**src/rtl/alu2_sequencer.sv**
```systemverilog
// alu2_sequencer: multi-cycle WIDTH-bit ALU front end driving an external
// 2-bit combinational ALU slice, least-significant bit pair first, chaining
// the slice carry between cycles.
//
// Ports:
//   aclk, aresetn          clock / asynchronous active-low reset
//   rx_cmd_*               command handshake, one-hot opcode, carry-in, operands
//   tx_cmd_ready           command ready (IDLE only, low during reset)
//   tx_slice_* / rx_slice_*  per-step slice drive and slice response
//   tx_result_valid / rx_result_ready  result handshake
//   tx_result, tx_*flag    assembled result and flags, valid in DONE only
module alu2_sequencer #(
  parameter int unsigned WIDTH = 16
) (
  input  logic             aclk,
  input  logic             aresetn,
  input  logic             rx_cmd_valid,
  output logic             tx_cmd_ready,
  input  logic [5:0]       rx_cmd_op,
  input  logic             rx_cmd_carryflag,
  input  logic [WIDTH-1:0] rx_cmd_operand0,
  input  logic [WIDTH-1:0] rx_cmd_operand1,
  output logic [5:0]       tx_slice_what_op,
  output logic             tx_slice_carryflag,
  output logic [1:0]       tx_slice_operand0,
  output logic [1:0]       tx_slice_operand1,
  input  logic [1:0]       rx_slice_result,
  input  logic             rx_slice_carryflag,
  output logic             tx_result_valid,
  input  logic             rx_result_ready,
  output logic [WIDTH-1:0] tx_result,
  output logic             tx_carryflag,
  output logic             tx_zeroflag,
  output logic             tx_signflag,
  output logic             tx_errorflag
);

  localparam int unsigned N  = WIDTH / 2;
  localparam int unsigned CW = (N > 1) ? $clog2(N) : 1;

  typedef enum logic [1:0] {S_IDLE, S_RUN, S_DONE} state_e;

  state_e           state_q, state_d;
  logic             ready_q;
  logic [5:0]       op_q;
  logic [WIDTH-1:0] opa_q, opb_q, res_q;
  logic             carry_q;
  logic             err_q;
  logic [CW-1:0]    cnt_q;
  logic [CW:0]      base;
  logic             accept;
  logic             onehot;
  logic             last_step;

  assign accept    = (state_q == S_IDLE) && ready_q && rx_cmd_valid;
  assign onehot    = (rx_cmd_op != '0) && ((rx_cmd_op & (rx_cmd_op - 6'd1)) == '0);
  assign last_step = (cnt_q == CW'(N - 1));
  assign base      = {cnt_q, 1'b0};

  // State register
  always_ff @(posedge aclk or negedge aresetn) begin
    if (!aresetn) state_q <= S_IDLE;
    else          state_q <= state_d;
  end

  // Next-state logic
  always_comb begin
    state_d = state_q;
    unique case (state_q)
      S_IDLE: if (accept) state_d = onehot ? S_RUN : S_DONE;
      S_RUN:  if (last_step) state_d = S_DONE;
      S_DONE: if (rx_result_ready) state_d = S_IDLE;
      default: state_d = S_IDLE;
    endcase
  end

  // Ready is registered so it stays low while reset is held and rises on the
  // first edge after release, even though the state is already IDLE.
  always_ff @(posedge aclk or negedge aresetn) begin
    if (!aresetn) ready_q <= 1'b0;
    else          ready_q <= (state_d == S_IDLE);
  end

  // Datapath: capture command, then accumulate one bit pair per RUN cycle
  always_ff @(posedge aclk or negedge aresetn) begin
    if (!aresetn) begin
      op_q    <= '0;
      opa_q   <= '0;
      opb_q   <= '0;
      res_q   <= '0;
      carry_q <= 1'b0;
      err_q   <= 1'b0;
      cnt_q   <= '0;
    end else if (accept) begin
      op_q    <= rx_cmd_op;
      opa_q   <= rx_cmd_operand0;
      opb_q   <= rx_cmd_operand1;
      res_q   <= '0;
      carry_q <= onehot ? rx_cmd_carryflag : 1'b0;
      err_q   <= !onehot;
      cnt_q   <= '0;
    end else if (state_q == S_RUN) begin
      res_q[base +: 2] <= rx_slice_result;
      carry_q          <= rx_slice_carryflag;
      cnt_q            <= cnt_q + CW'(1);
    end
  end

  // Output logic: slice driven only in RUN, result/flags only in DONE
  always_comb begin
    tx_cmd_ready       = ready_q;
    tx_slice_what_op   = '0;
    tx_slice_carryflag = 1'b0;
    tx_slice_operand0  = '0;
    tx_slice_operand1  = '0;
    tx_result_valid    = 1'b0;
    tx_result          = '0;
    tx_carryflag       = 1'b0;
    tx_zeroflag        = 1'b0;
    tx_signflag        = 1'b0;
    tx_errorflag       = 1'b0;
    unique case (state_q)
      S_RUN: begin
        tx_slice_what_op   = op_q;
        tx_slice_carryflag = carry_q;
        tx_slice_operand0  = opa_q[base +: 2];
        tx_slice_operand1  = opb_q[base +: 2];
      end
      S_DONE: begin
        tx_result_valid = 1'b1;
        tx_result       = res_q;
        tx_carryflag    = carry_q;
        tx_zeroflag     = (res_q == '0);
        tx_signflag     = res_q[WIDTH-1];
        tx_errorflag    = err_q;
      end
      default: ;
    endcase
  end

endmodule

```
**config.mk**
```make
export PLATFORM = asap7
export DESIGN_NAME = alu2_sequencer
export DESIGN_NICKNAME = d
export VERILOG_FILES = /design/src/rtl/alu2_sequencer.sv
export SDC_FILE = /design/constraint.sdc
export NUM_CORES = 1
export LEC_CHECK = 0
export CAP_MARGIN = 25
export CORE_UTILIZATION = 61
export CORNER = TC
export CTS_BUF_LIST = BUFx16f_ASAP7_75t_R
export CTS_CLUSTER_SIZE = 30
export DETAILED_ROUTE_END_ITERATION = 8
export DONT_BUFFER_PORTS = 1
export PLACE_DENSITY = 0.79
export REMOVE_ABC_BUFFERS = 1
export SYNTH_ARGS = -nofsm -noshare
export SYNTH_HDL_FRONTEND = slang
export SYNTH_SLANG_ARGS = --single-unit
```
**constraint.sdc**
```tcl
# times in ps, capacitances in fF
create_clock -name aclk -period 270 [get_ports aclk]
set_input_delay 54 -clock aclk [delete_from_list [all_inputs] [get_ports aclk]]
set_output_delay 54 -clock aclk [all_outputs]
set_load 1 [all_outputs]
```
==> results of run 1 <==
cell usage in the layout (no fill, tap or decap):
cell,instances
INVx4,2
INVx5,1
BUFx16f,9
AO32x1,2
BUFx5,1
BUFx6f,3
NOR2x1,44
AND5x1,1
AND2x2,18
INVx3,3
NAND2x2,2
OR3x1,10
OR5x1,6
OA211x2,33
NAND2x1,41
TIEHIx1,62
AOI22x1,1
XNOR2x1,1
DFFASRHQNx1,62
OR3x2,1
BUFx4f,1
BUFx8,1
BUFx3,18
AND4x1,5
OR4x1,4
AO21x1,25
AND3x2,1
XOR2x2,2
OA21x2,9
OR2x2,1
INVx2,7
OAI21x1,2
AO21x2,10
AND3x1,5
INVx1,18
cells by family after synthesis:
| group | share of synthesized area |
|---|---|
| DFF | 0.482 |
| xor gates and xnor gates | 0.0102 |
| AOI/OAI and AO/OA | 0.176 |
| buffers and inverters | 0.0747 |
| other | 0.000896 |
| and+or+nand+nor | 0.257 |
path summary, 6_finish.rpt:
path / from / endpoint / slack, ps / depth (start not counted)
min in group asynchronous: aresetn / opb_q[9] / 17 / 1
max in group asynchronous: aresetn / res_q[6] / 219 / 1
max reg2reg: cnt_q[0] / res_q[14] / 20 / 5
min: rx_cmd_operand1[8] / opb_q[8] / 12 / 1
min reg2reg: opb_q[3] / opb_q[3] / 71 / 2
max: cnt_q[0] / tx_slice_operand1[0] / -31 / 5
area by class of cell:
type,count,area [um^2],share of cell area
Clock buffer,9,2.89,0.0508
Clock inverter,7,0.496,0.00873
Inverter,24,1.20,0.0210
Multi-Input combinational cell,224,21.7,0.382
Sequential cell,62,23.5,0.414
Tap cell,64,1.87,0.0329
Tie cell,62,2.71,0.0477
Timing Repair Buffer,24,2.42,0.0426
power groups by stage:
stage	logic, uW	clock network (uW)	registers [uW]
floorplan	393	0	475
global placement	473	0	455
detailed placement	479	0	456
CTS	500	366	453
global route	536	376	458
finish	511	365	452
Yosys cell counts (2+ instances only):
library cell / n / area share
AND4x1: 5 / 0.010
BUFx2: 7 / 0.010
AO32x1: 2 / 0.0048
OA21x2: 9 / 0.019
NOR2x1: 44 / 0.079
OR3x1: 10 / 0.018
INVx1: 18 / 0.016
NAND2x1: 43 / 0.077
DFFASRHQNx1: 62 / 0.48
AO21x1: 25 / 0.045
OAI21x1: 2 / 0.0048
BUFx3: 8 / 0.014
OR5x1: 6 / 0.014
XOR2x2: 2 / 0.0066
AO21x2: 10 / 0.021
AND2x2: 18 / 0.032
OR4x1: 4 / 0.0084
INVx2: 5 / 0.0060
BUFx6f: 6 / 0.018
OA211x2: 33 / 0.079
AND3x1: 5 / 0.0090
repair_timing:
item / 4_1_cts / 5_1_grt
pin swaps: 1 / 3
hold endpoints to repair: 62 / 0
gates cloned: 0 / 0
setup endpoints to repair: 29 / 21
setup buffers: 6 / 2
hold buffers: 1 / 0
sequential cells by signal, summed over array words and instances, names as in the netlist:
signal / flops
cnt_q: 3
state_q: 2
err_q: 1
res_q: 16
op_q: 6
opa_q: 16
tx_cmd_ready: 1
carry_q: 1
opb_q: 16
layer usage:
layer	share of wire	wire length, um
M2	0.34	300
M3	0.46	409
M4	0.12	103
M5	0.081	72
M6	0	0
M7	0	0
metrics by stage:
stage / setup TNS (ps) / cell area (um^2) / hold WS, ps / total power [uW] / util
after global routing: -143 / 56.8 / 10.7 / 1370 / 0.738
final: -116 / 56.8 / 12.3 / 1330 / 0.738
after global placement: 0 / 52.2 / 33.8 / 928 / 0.679
after CTS: -119 / 56.5 / 11.5 / 1320 / 0.734
after floorplan: -5350 / 49.0 / 32.8 / 868 / -
after detailed placement: 0 / 52.2 / 33.6 / 936 / 0.679
worst max-delay path, delay by kind of cell, from the launching register on:
kind,cells,cell delay [ps]
DFF,1,63
and+or+nand+nor,3,61
buffers and inverters,1,39
AOI/OAI and AO/OA,1,36
==> impl_metrics.ini, run 1 <==
[run_status]
outcome = complete, but fails checks
violations = negative setup slack

[floorplan]
start_util = 0.634
die-area_um2 = 120
core_area_um2 = 77.0
fp.dieH_um = 10.9
ios = 79
row_count = 32
die_x_um = 10.9

[power]
swShare = 0.339
combinationalPowerShare = 0.385
power.density_nw_per_um2 = 23400
internal_power_uw = 877
seqPwrFrac = 0.341
switchingPower_uw = 450
peakVddDrop_uv = 7950
pwr-share-clk = 0.275
power.leakage_uw = 0.0410

[drt]
wl_per_cell_um = 1.86
drt_iter0_markers = 118
drc_errors = 0
vias = 3313
ant_nets = 0
drt-total-wl_um = 886
via_per_inst = 6.96
drt_pass1_iterations = 4

[yosys]
avgSynthCellArea_um2 = 0.146
synth_seq_cells = 62
ys_seq_area_frac = 0.482
synth_flop_cell = DFFASRHQNx1
synthesis.area_um2 = 48.8
syn_inst = 334
yosysWarnings = 1
synth_cell_types = 31
synthArstFlopShare = 1.00

[clocking]
numCtsBuffers = 9
clkTransAtPathRegs_ps = 10
h-tree-depth = 3
insertion_delay_ps = 47
clockBufferDepth = 2
root_buffer = BUFx16f
cts_tree = done
clkSinkCount = 62

[timing]
finalMaxSlewViolations = 0
maxSlewHeadroom = 0.712
fin_crit_sh = 1.11
period_minus_slack_ps = 301
rsz0062_at_grt = yes
setup_viol = 4
fin_skew_ps = 4.04
worstMarginPinSlew_ps = 92.0
worst_slack_ps = -30.9
hold_violations = 0
max_freq_mhz = 3320

[global_routing]
grt_pass1_wl_mm = 1.42
grt.m2_usage = 0.197
m3_usage = 0.164
grt_pass1_vias = 3005
gr-usage-all-layers = 0.0910
grt_util_m4 = 0.0366
overflow = 0
grt_max_degree = 63
grt-busiest-layer = M2

[placement]
gp_congestion = 0.542
numPlacedInstances = 451
hpwlAfterDp_um = 632
post-place-ws_ps = 17.0
portBuffers = 0

[setup_path]
required_ps = 216
critPathMaxFanout = 16
path_class = register to primary output
cp-end-kind = primary output
critPathLaunchType = register
crit_arrival_ps = 247
cp_cell_sequence = BUFx5 > NAND2x1 > OA211x2 > OR3x1 > AND3x1
slowest_delay_ps = 63
critPathSlowestCell = DFFASRHQNx1

[cells_and_area]
n_antenna_cell = 0
final_cells = 476
fin_nets = 453
syn2layout_area_growth_pct = 16.4
nFillCells = 392
final_layout_size_suffix_gt1_frac = 0.299

[worst_hold_path]
hp-class = input pin to register

[job]
cap_viol_max_count = 0
(Power assumes the default switching activity.)
==> run 2: changes to the inputs <==
Settings changed: ABC_AREA from default to 1.
==> impl_metrics.ini, run 2 <==
[global_routing]
grt_pass1_wl_mm = 1.44
grt-busiest-layer = M2
grt_pass1_vias = 3058
grt_max_degree = 63
overflow = 0
grt_util_m4 = 0.0334
gr-usage-all-layers = 0.0922
grt.m2_usage = 0.204
m3_usage = 0.178

[power]
seqPwrFrac = 0.352
switchingPower_uw = 443
internal_power_uw = 830
combinationalPowerShare = 0.366
power.leakage_uw = 0.0424
swShare = 0.348
power.density_nw_per_um2 = 21800
peakVddDrop_uv = 7120
pwr-share-clk = 0.281
finalPower_uw = 1270

[timing]
fin_skew_ps = 3.91
setup_viol = 4
hold_violations = 0
holdWs_ps = 12.5
worstMarginPinSlew_ps = 116
worst_slack_ps = -26.2
period_minus_slack_ps = 296
max_freq_mhz = 3380
finalMaxSlewViolations = 0
rsz0062_at_grt = yes
maxSlewHeadroom = 0.639
fin_crit_sh = 1.10

[yosys]
synthArstFlopShare = 1.00
synth_seq_cells = 62
synthesis.area_um2 = 49.4
synth_top_area_cell = DFFASRHQNx1
ys_seq_area_frac = 0.476
yosys.area.top_type_share = 0.476
avgSynthCellArea_um2 = 0.140
yosysWarnings = 1
synth_flop_cell = DFFASRHQNx1
syn_inst = 353
netlist_top_cells_area = DFFASRHQNx1 48%, NOR2x1 11%, AO21x1 7.4%
synth_cell_types = 31
synth_common_cells = 64 x INVx1, 64 x NOR2x1, 62 x DFFASRHQNx1

[clocking]
numCtsBuffers = 9
cts_tree = done
insertion_delay_ps = 46
clkSinkCount = 62
clkTransAtPathRegs_ps = 10
h-tree-depth = 3
clockBufferDepth = 2
root_buffer = BUFx16f

[placement]
portBuffers = 0
gp_congestion = 0.539
hpwlAfterDp_um = 651

[drt]
drc_errors = 0
drt_pass1_iterations = 4
ant_nets = 0
vias = 3301
wl_per_cell_um = 1.78
drt-total-wl_um = 898
via_per_inst = 6.55
drt_iter0_markers = 59

[run_status]
outcome = complete, but fails checks
violations = negative setup slack

[floorplan]
die_x_um = 11.0
core_area_um2 = 79.9
die-area_um2 = 121
ios = 79
fp.dieH_um = 11.0
row_count = 33
start_util = 0.618

[cells_and_area]
n_antenna_cell = 0
largestRegisters = opa_q x16, opb_q x16, res_q x16
mostFrequentLayoutCells = 64 x INVx1, 62 x DFFASRHQNx1, 62 x TIEHIx1
syn2layout_area_growth_pct = 18.4
final_layout_size_suffix_gt1_frac = 0.203
final_common_cell = INVx1
fin_nets = 479

[setup_path]
cp-end-kind = primary output
critPathLaunchType = register
required_ps = 216
critPathMaxFanout = 5
path_class = register to primary output
crit_arrival_ps = 242

[job]
cap_viol_max_count = 0

[worst_hold_path]
hp-class = input pin to asynchronous set/reset pin
-- run 2: cell types whose count changed after synthesis, sizes merged, moves of 6 or more --
cell   change
NAND2     -38
AND3      +22
AND2      -12
BUF        -7
NOR2      +22
INV       +43
OR3       -11
OR5        -6
OA211     -33
AO21       +8
AO22      +32
-- run 2: kinds of logic (layout without fill, tap and decap cells) --
group	Yosys count	in the layout	share of synthesized area
AND/OR/NAND/NOR	115	117	0.216
flip-flops	62	62	0.476
buffers and inverters	83	105	0.101
XOR/XNOR	1	1	0.00325
AO/OA/AOI/OAI	91	91	0.202
other	1	62	0.000886
-- run 2: critical path, stage by stage (launching register included) --
cell and delay, ps:
DFFASRHQNx1 67, BUFx3 32, AND2x4 22, AO22x1 28, OA21x2 24, OR2x2 24
-- run 2: worst paths after layout --
path | startpoint | to | slack (ps) | depth (start not counted)
max | cnt_q[0] | tx_slice_operand1[1] | -26 | 5
min | aresetn | opb_q[1] | 13 | 1
max reg2reg | state_q[1] | res_q[8] | 15 | 6
min reg2reg | err_q | err_q | 72 | 2
max in group asynchronous | aresetn | res_q[7] | 213 | 1
min in group aclk | rx_cmd_operand0[5] | opa_q[5] | 13 | 1
-- run 2: per-stage QoR --
stage | instance area (um^2) | utilization | worst slack, ps | instances | setup TNS, ps
2_1_floorplan | 50.1 | - | -69.1 | 398 | -2383
3_3_place_gp | 53.4 | 0.668 | 13.9 | 478 | 0
3_5_place_dp | 53.4 | 0.668 | 9.45 | 478 | 0
4_1_cts | 58.2 | 0.728 | -26.4 | 501 | -106
5_1_grt | 58.5 | 0.732 | -34.5 | 504 | -141
6_report | 58.5 | 0.732 | -26.2 | 504 | -103
-- run 2: power by group through the flow --
stage	Clock [uW]	Combinational (uW)	Sequential (uW)
after floorplan	0	349	446
after global placement	0	408	452
after detailed placement	0	414	453
after CTS	359	455	449
after global routing	369	489	455
final	358	466	449
-- run 2: final cells by class --
class	count	area, um^2
Sequential cell	62	23.5
Multi-Input combinational cell	209	21.5
Fill cell	412	21.4
Tie cell	62	2.71
Inverter	67	3.08
Clock inverter	7	0.423
Tap cell	66	1.92
Timing Repair Buffer	22	2.39
Clock buffer	9	2.89
-- run 2: per-layer routing --
metal / part of all wire / vias up / wire, um
M1: - / 1242 / -
M2: 0.36 / 1767 / 325
M3: 0.48 / 239 / 430
M4: 0.10 / 53 / 94
M5: 0.053 / 0 / 48
M6: 0 / 0 / 0
M7: 0 / - / 0
-- run 2: timing repair --
item,in CTS,in global routing
hold buffers,1,0
endpoints found under the setup margin,13,11
cloned,2,0
endpoints found under the hold margin,62,0
setup buffers,4,3
pin swaps,5,1
==> run 3: changes to the inputs <==
Settings changed: SKIP_LAST_GASP from default to 1.
==> impl_metrics.ini, run 3 (synthesized netlist as in run 2, its figures left out) <==
[run_status]
violations = negative setup slack
outcome = complete, but fails checks

[placement]
gp_congestion = 0.539
numPlacedInstances = 478
portBuffers = 0
hpwlAfterDp_um = 651

[global_routing]
grt_pass1_vias = 3058
m3_usage = 0.178
gr-usage-all-layers = 0.0919
grt-busiest-layer = M2
grt_util_m4 = 0.0330
grt_pass1_wl_mm = 1.44
overflow = 0
grt_max_degree = 63
grt.m2_usage = 0.203

[power]
switchingPower_uw = 443
combinationalPowerShare = 0.366
peakVddDrop_uv = 7110
pwr-share-clk = 0.281
swShare = 0.348
power.leakage_uw = 0.0424
internal_power_uw = 830
power.density_nw_per_um2 = 21800
seqPwrFrac = 0.352

[drt]
drt_pass1_iterations = 3
drt-total-wl_um = 898
vias = 3280
drt_iter0_markers = 78
drc_errors = 0
ant_nets = 0
wl_per_cell_um = 1.78
via_per_inst = 6.51

[timing]
rsz0062_at_grt = yes
worstMarginPinSlew_ps = 119
max_freq_mhz = 3370
worst_slack_ps = -26.3
holdWs_ps = 12.4
finalMaxSlewViolations = 0
fin_skew_ps = 3.92
period_minus_slack_ps = 296
setup_viol = 4
fin_crit_sh = 1.10
maxSlewHeadroom = 0.629
setup-tns-final_ps = -104
hold_violations = 0

[cells_and_area]
n_antenna_cell = 0
final_layout_size_suffix_gt1_frac = 0.203
largestRegisters = opa_q x16, opb_q x16, res_q x16
final_common_cell = INVx1
mostFrequentLayoutCells = 64 x INVx1, 62 x DFFASRHQNx1, 62 x TIEHIx1
fin_nets = 479
final_cells = 504
syn2layout_area_growth_pct = 18.4
final_util = 0.732

[worst_hold_path]
hp-class = input pin to asynchronous set/reset pin

[clocking]
cts_tree = done
root_buffer = BUFx16f
insertion_delay_ps = 46
clockBufferDepth = 2
clkTransAtPathRegs_ps = 10
clkSinkCount = 62
numCtsBuffers = 9
h-tree-depth = 3

[floorplan]
start_util = 0.618
die-area_um2 = 121
row_count = 33
die_x_um = 11.0
fp.dieH_um = 11.0
ios = 79
core_area_um2 = 79.9

[setup_path]
required_ps = 216
path_depth = 5
crit_arrival_ps = 242
cp_cell_sequence = BUFx3 > AND2x4 > AO22x1 > OA21x2 > OR2x2
path_class = register to primary output
critPathMaxFanout = 5
cp_num_buf_inv = 1
cp_top_family = flip-flops
critPathSlowestCell = DFFASRHQNx1
cp-end-kind = primary output
worstRegToRegCells = 6
critPathLaunchType = register
slowest_delay_ps = 67

[job]
cap_viol_max_count = 0
-- run 3: routing by layer --
layer | part of all wire | wire length (um) | up-vias
M6 | 0 | 0 | 0
M4 | 0.10 | 93 | 53
M7 | 0 | 0 | -
M1 | - | - | 1242
M2 | 0.36 | 327 | 1758
M3 | 0.48 | 427 | 227
M5 | 0.055 | 49 | 0
-- run 3: metrics by stage --
step           total power (uW)  area, um^2  setup WS (ps)
6_report                   1270        58.5          -26.3
5_1_grt                    1310        58.5          -34.5
4_1_cts                    1260        57.9          -26.4
3_5_place_dp                867        53.4           9.45
3_3_place_gp                860        53.4           13.9
2_1_floorplan               795        50.1          -69.1
-- run 3: area by class of cell --
type                    count  area [um^2]
multi-input cells         209         21.5
well taps                  66         1.92
tie cells                  62         2.71
clock inverters             7        0.423
fillers                   413         21.4
clock buffers               9         2.89
inverters                  67         3.08
repair buffers             22         2.39
flip-flops and latches     62         23.5
-- run 3: worst paths after layout --
| check | slack (ps) | to | start |
|---|---|---|---|
| min reg2reg | 72 | err_q | err_q |
| max | -26 | tx_slice_operand1[1] | cnt_q[0] |
| max in group asynchronous | 212 | res_q[7] | aresetn |
| min | 12 | opb_q[1] | aresetn |
| max reg2reg | 16 | res_q[8] | state_q[1] |
| min in group aclk | 13 | opa_q[5] | rx_cmd_operand0[5] |
-- run 3: power groups by stage --
stage	combinational (uW)	sequential (uW)	clock, uW
finish	467	449	358
global route	489	455	369
CTS	451	449	359
detailed placement	414	453	0
global placement	408	452	0
floorplan	349	446	0
-- run 3: repair_timing --
action                     CTS  global route
gates cloned                 2             0
setup buffers                4             3
pin swaps                    4             2
hold buffers                 1             0
hold endpoints to repair    62             0
setup endpoints to repair   13            11
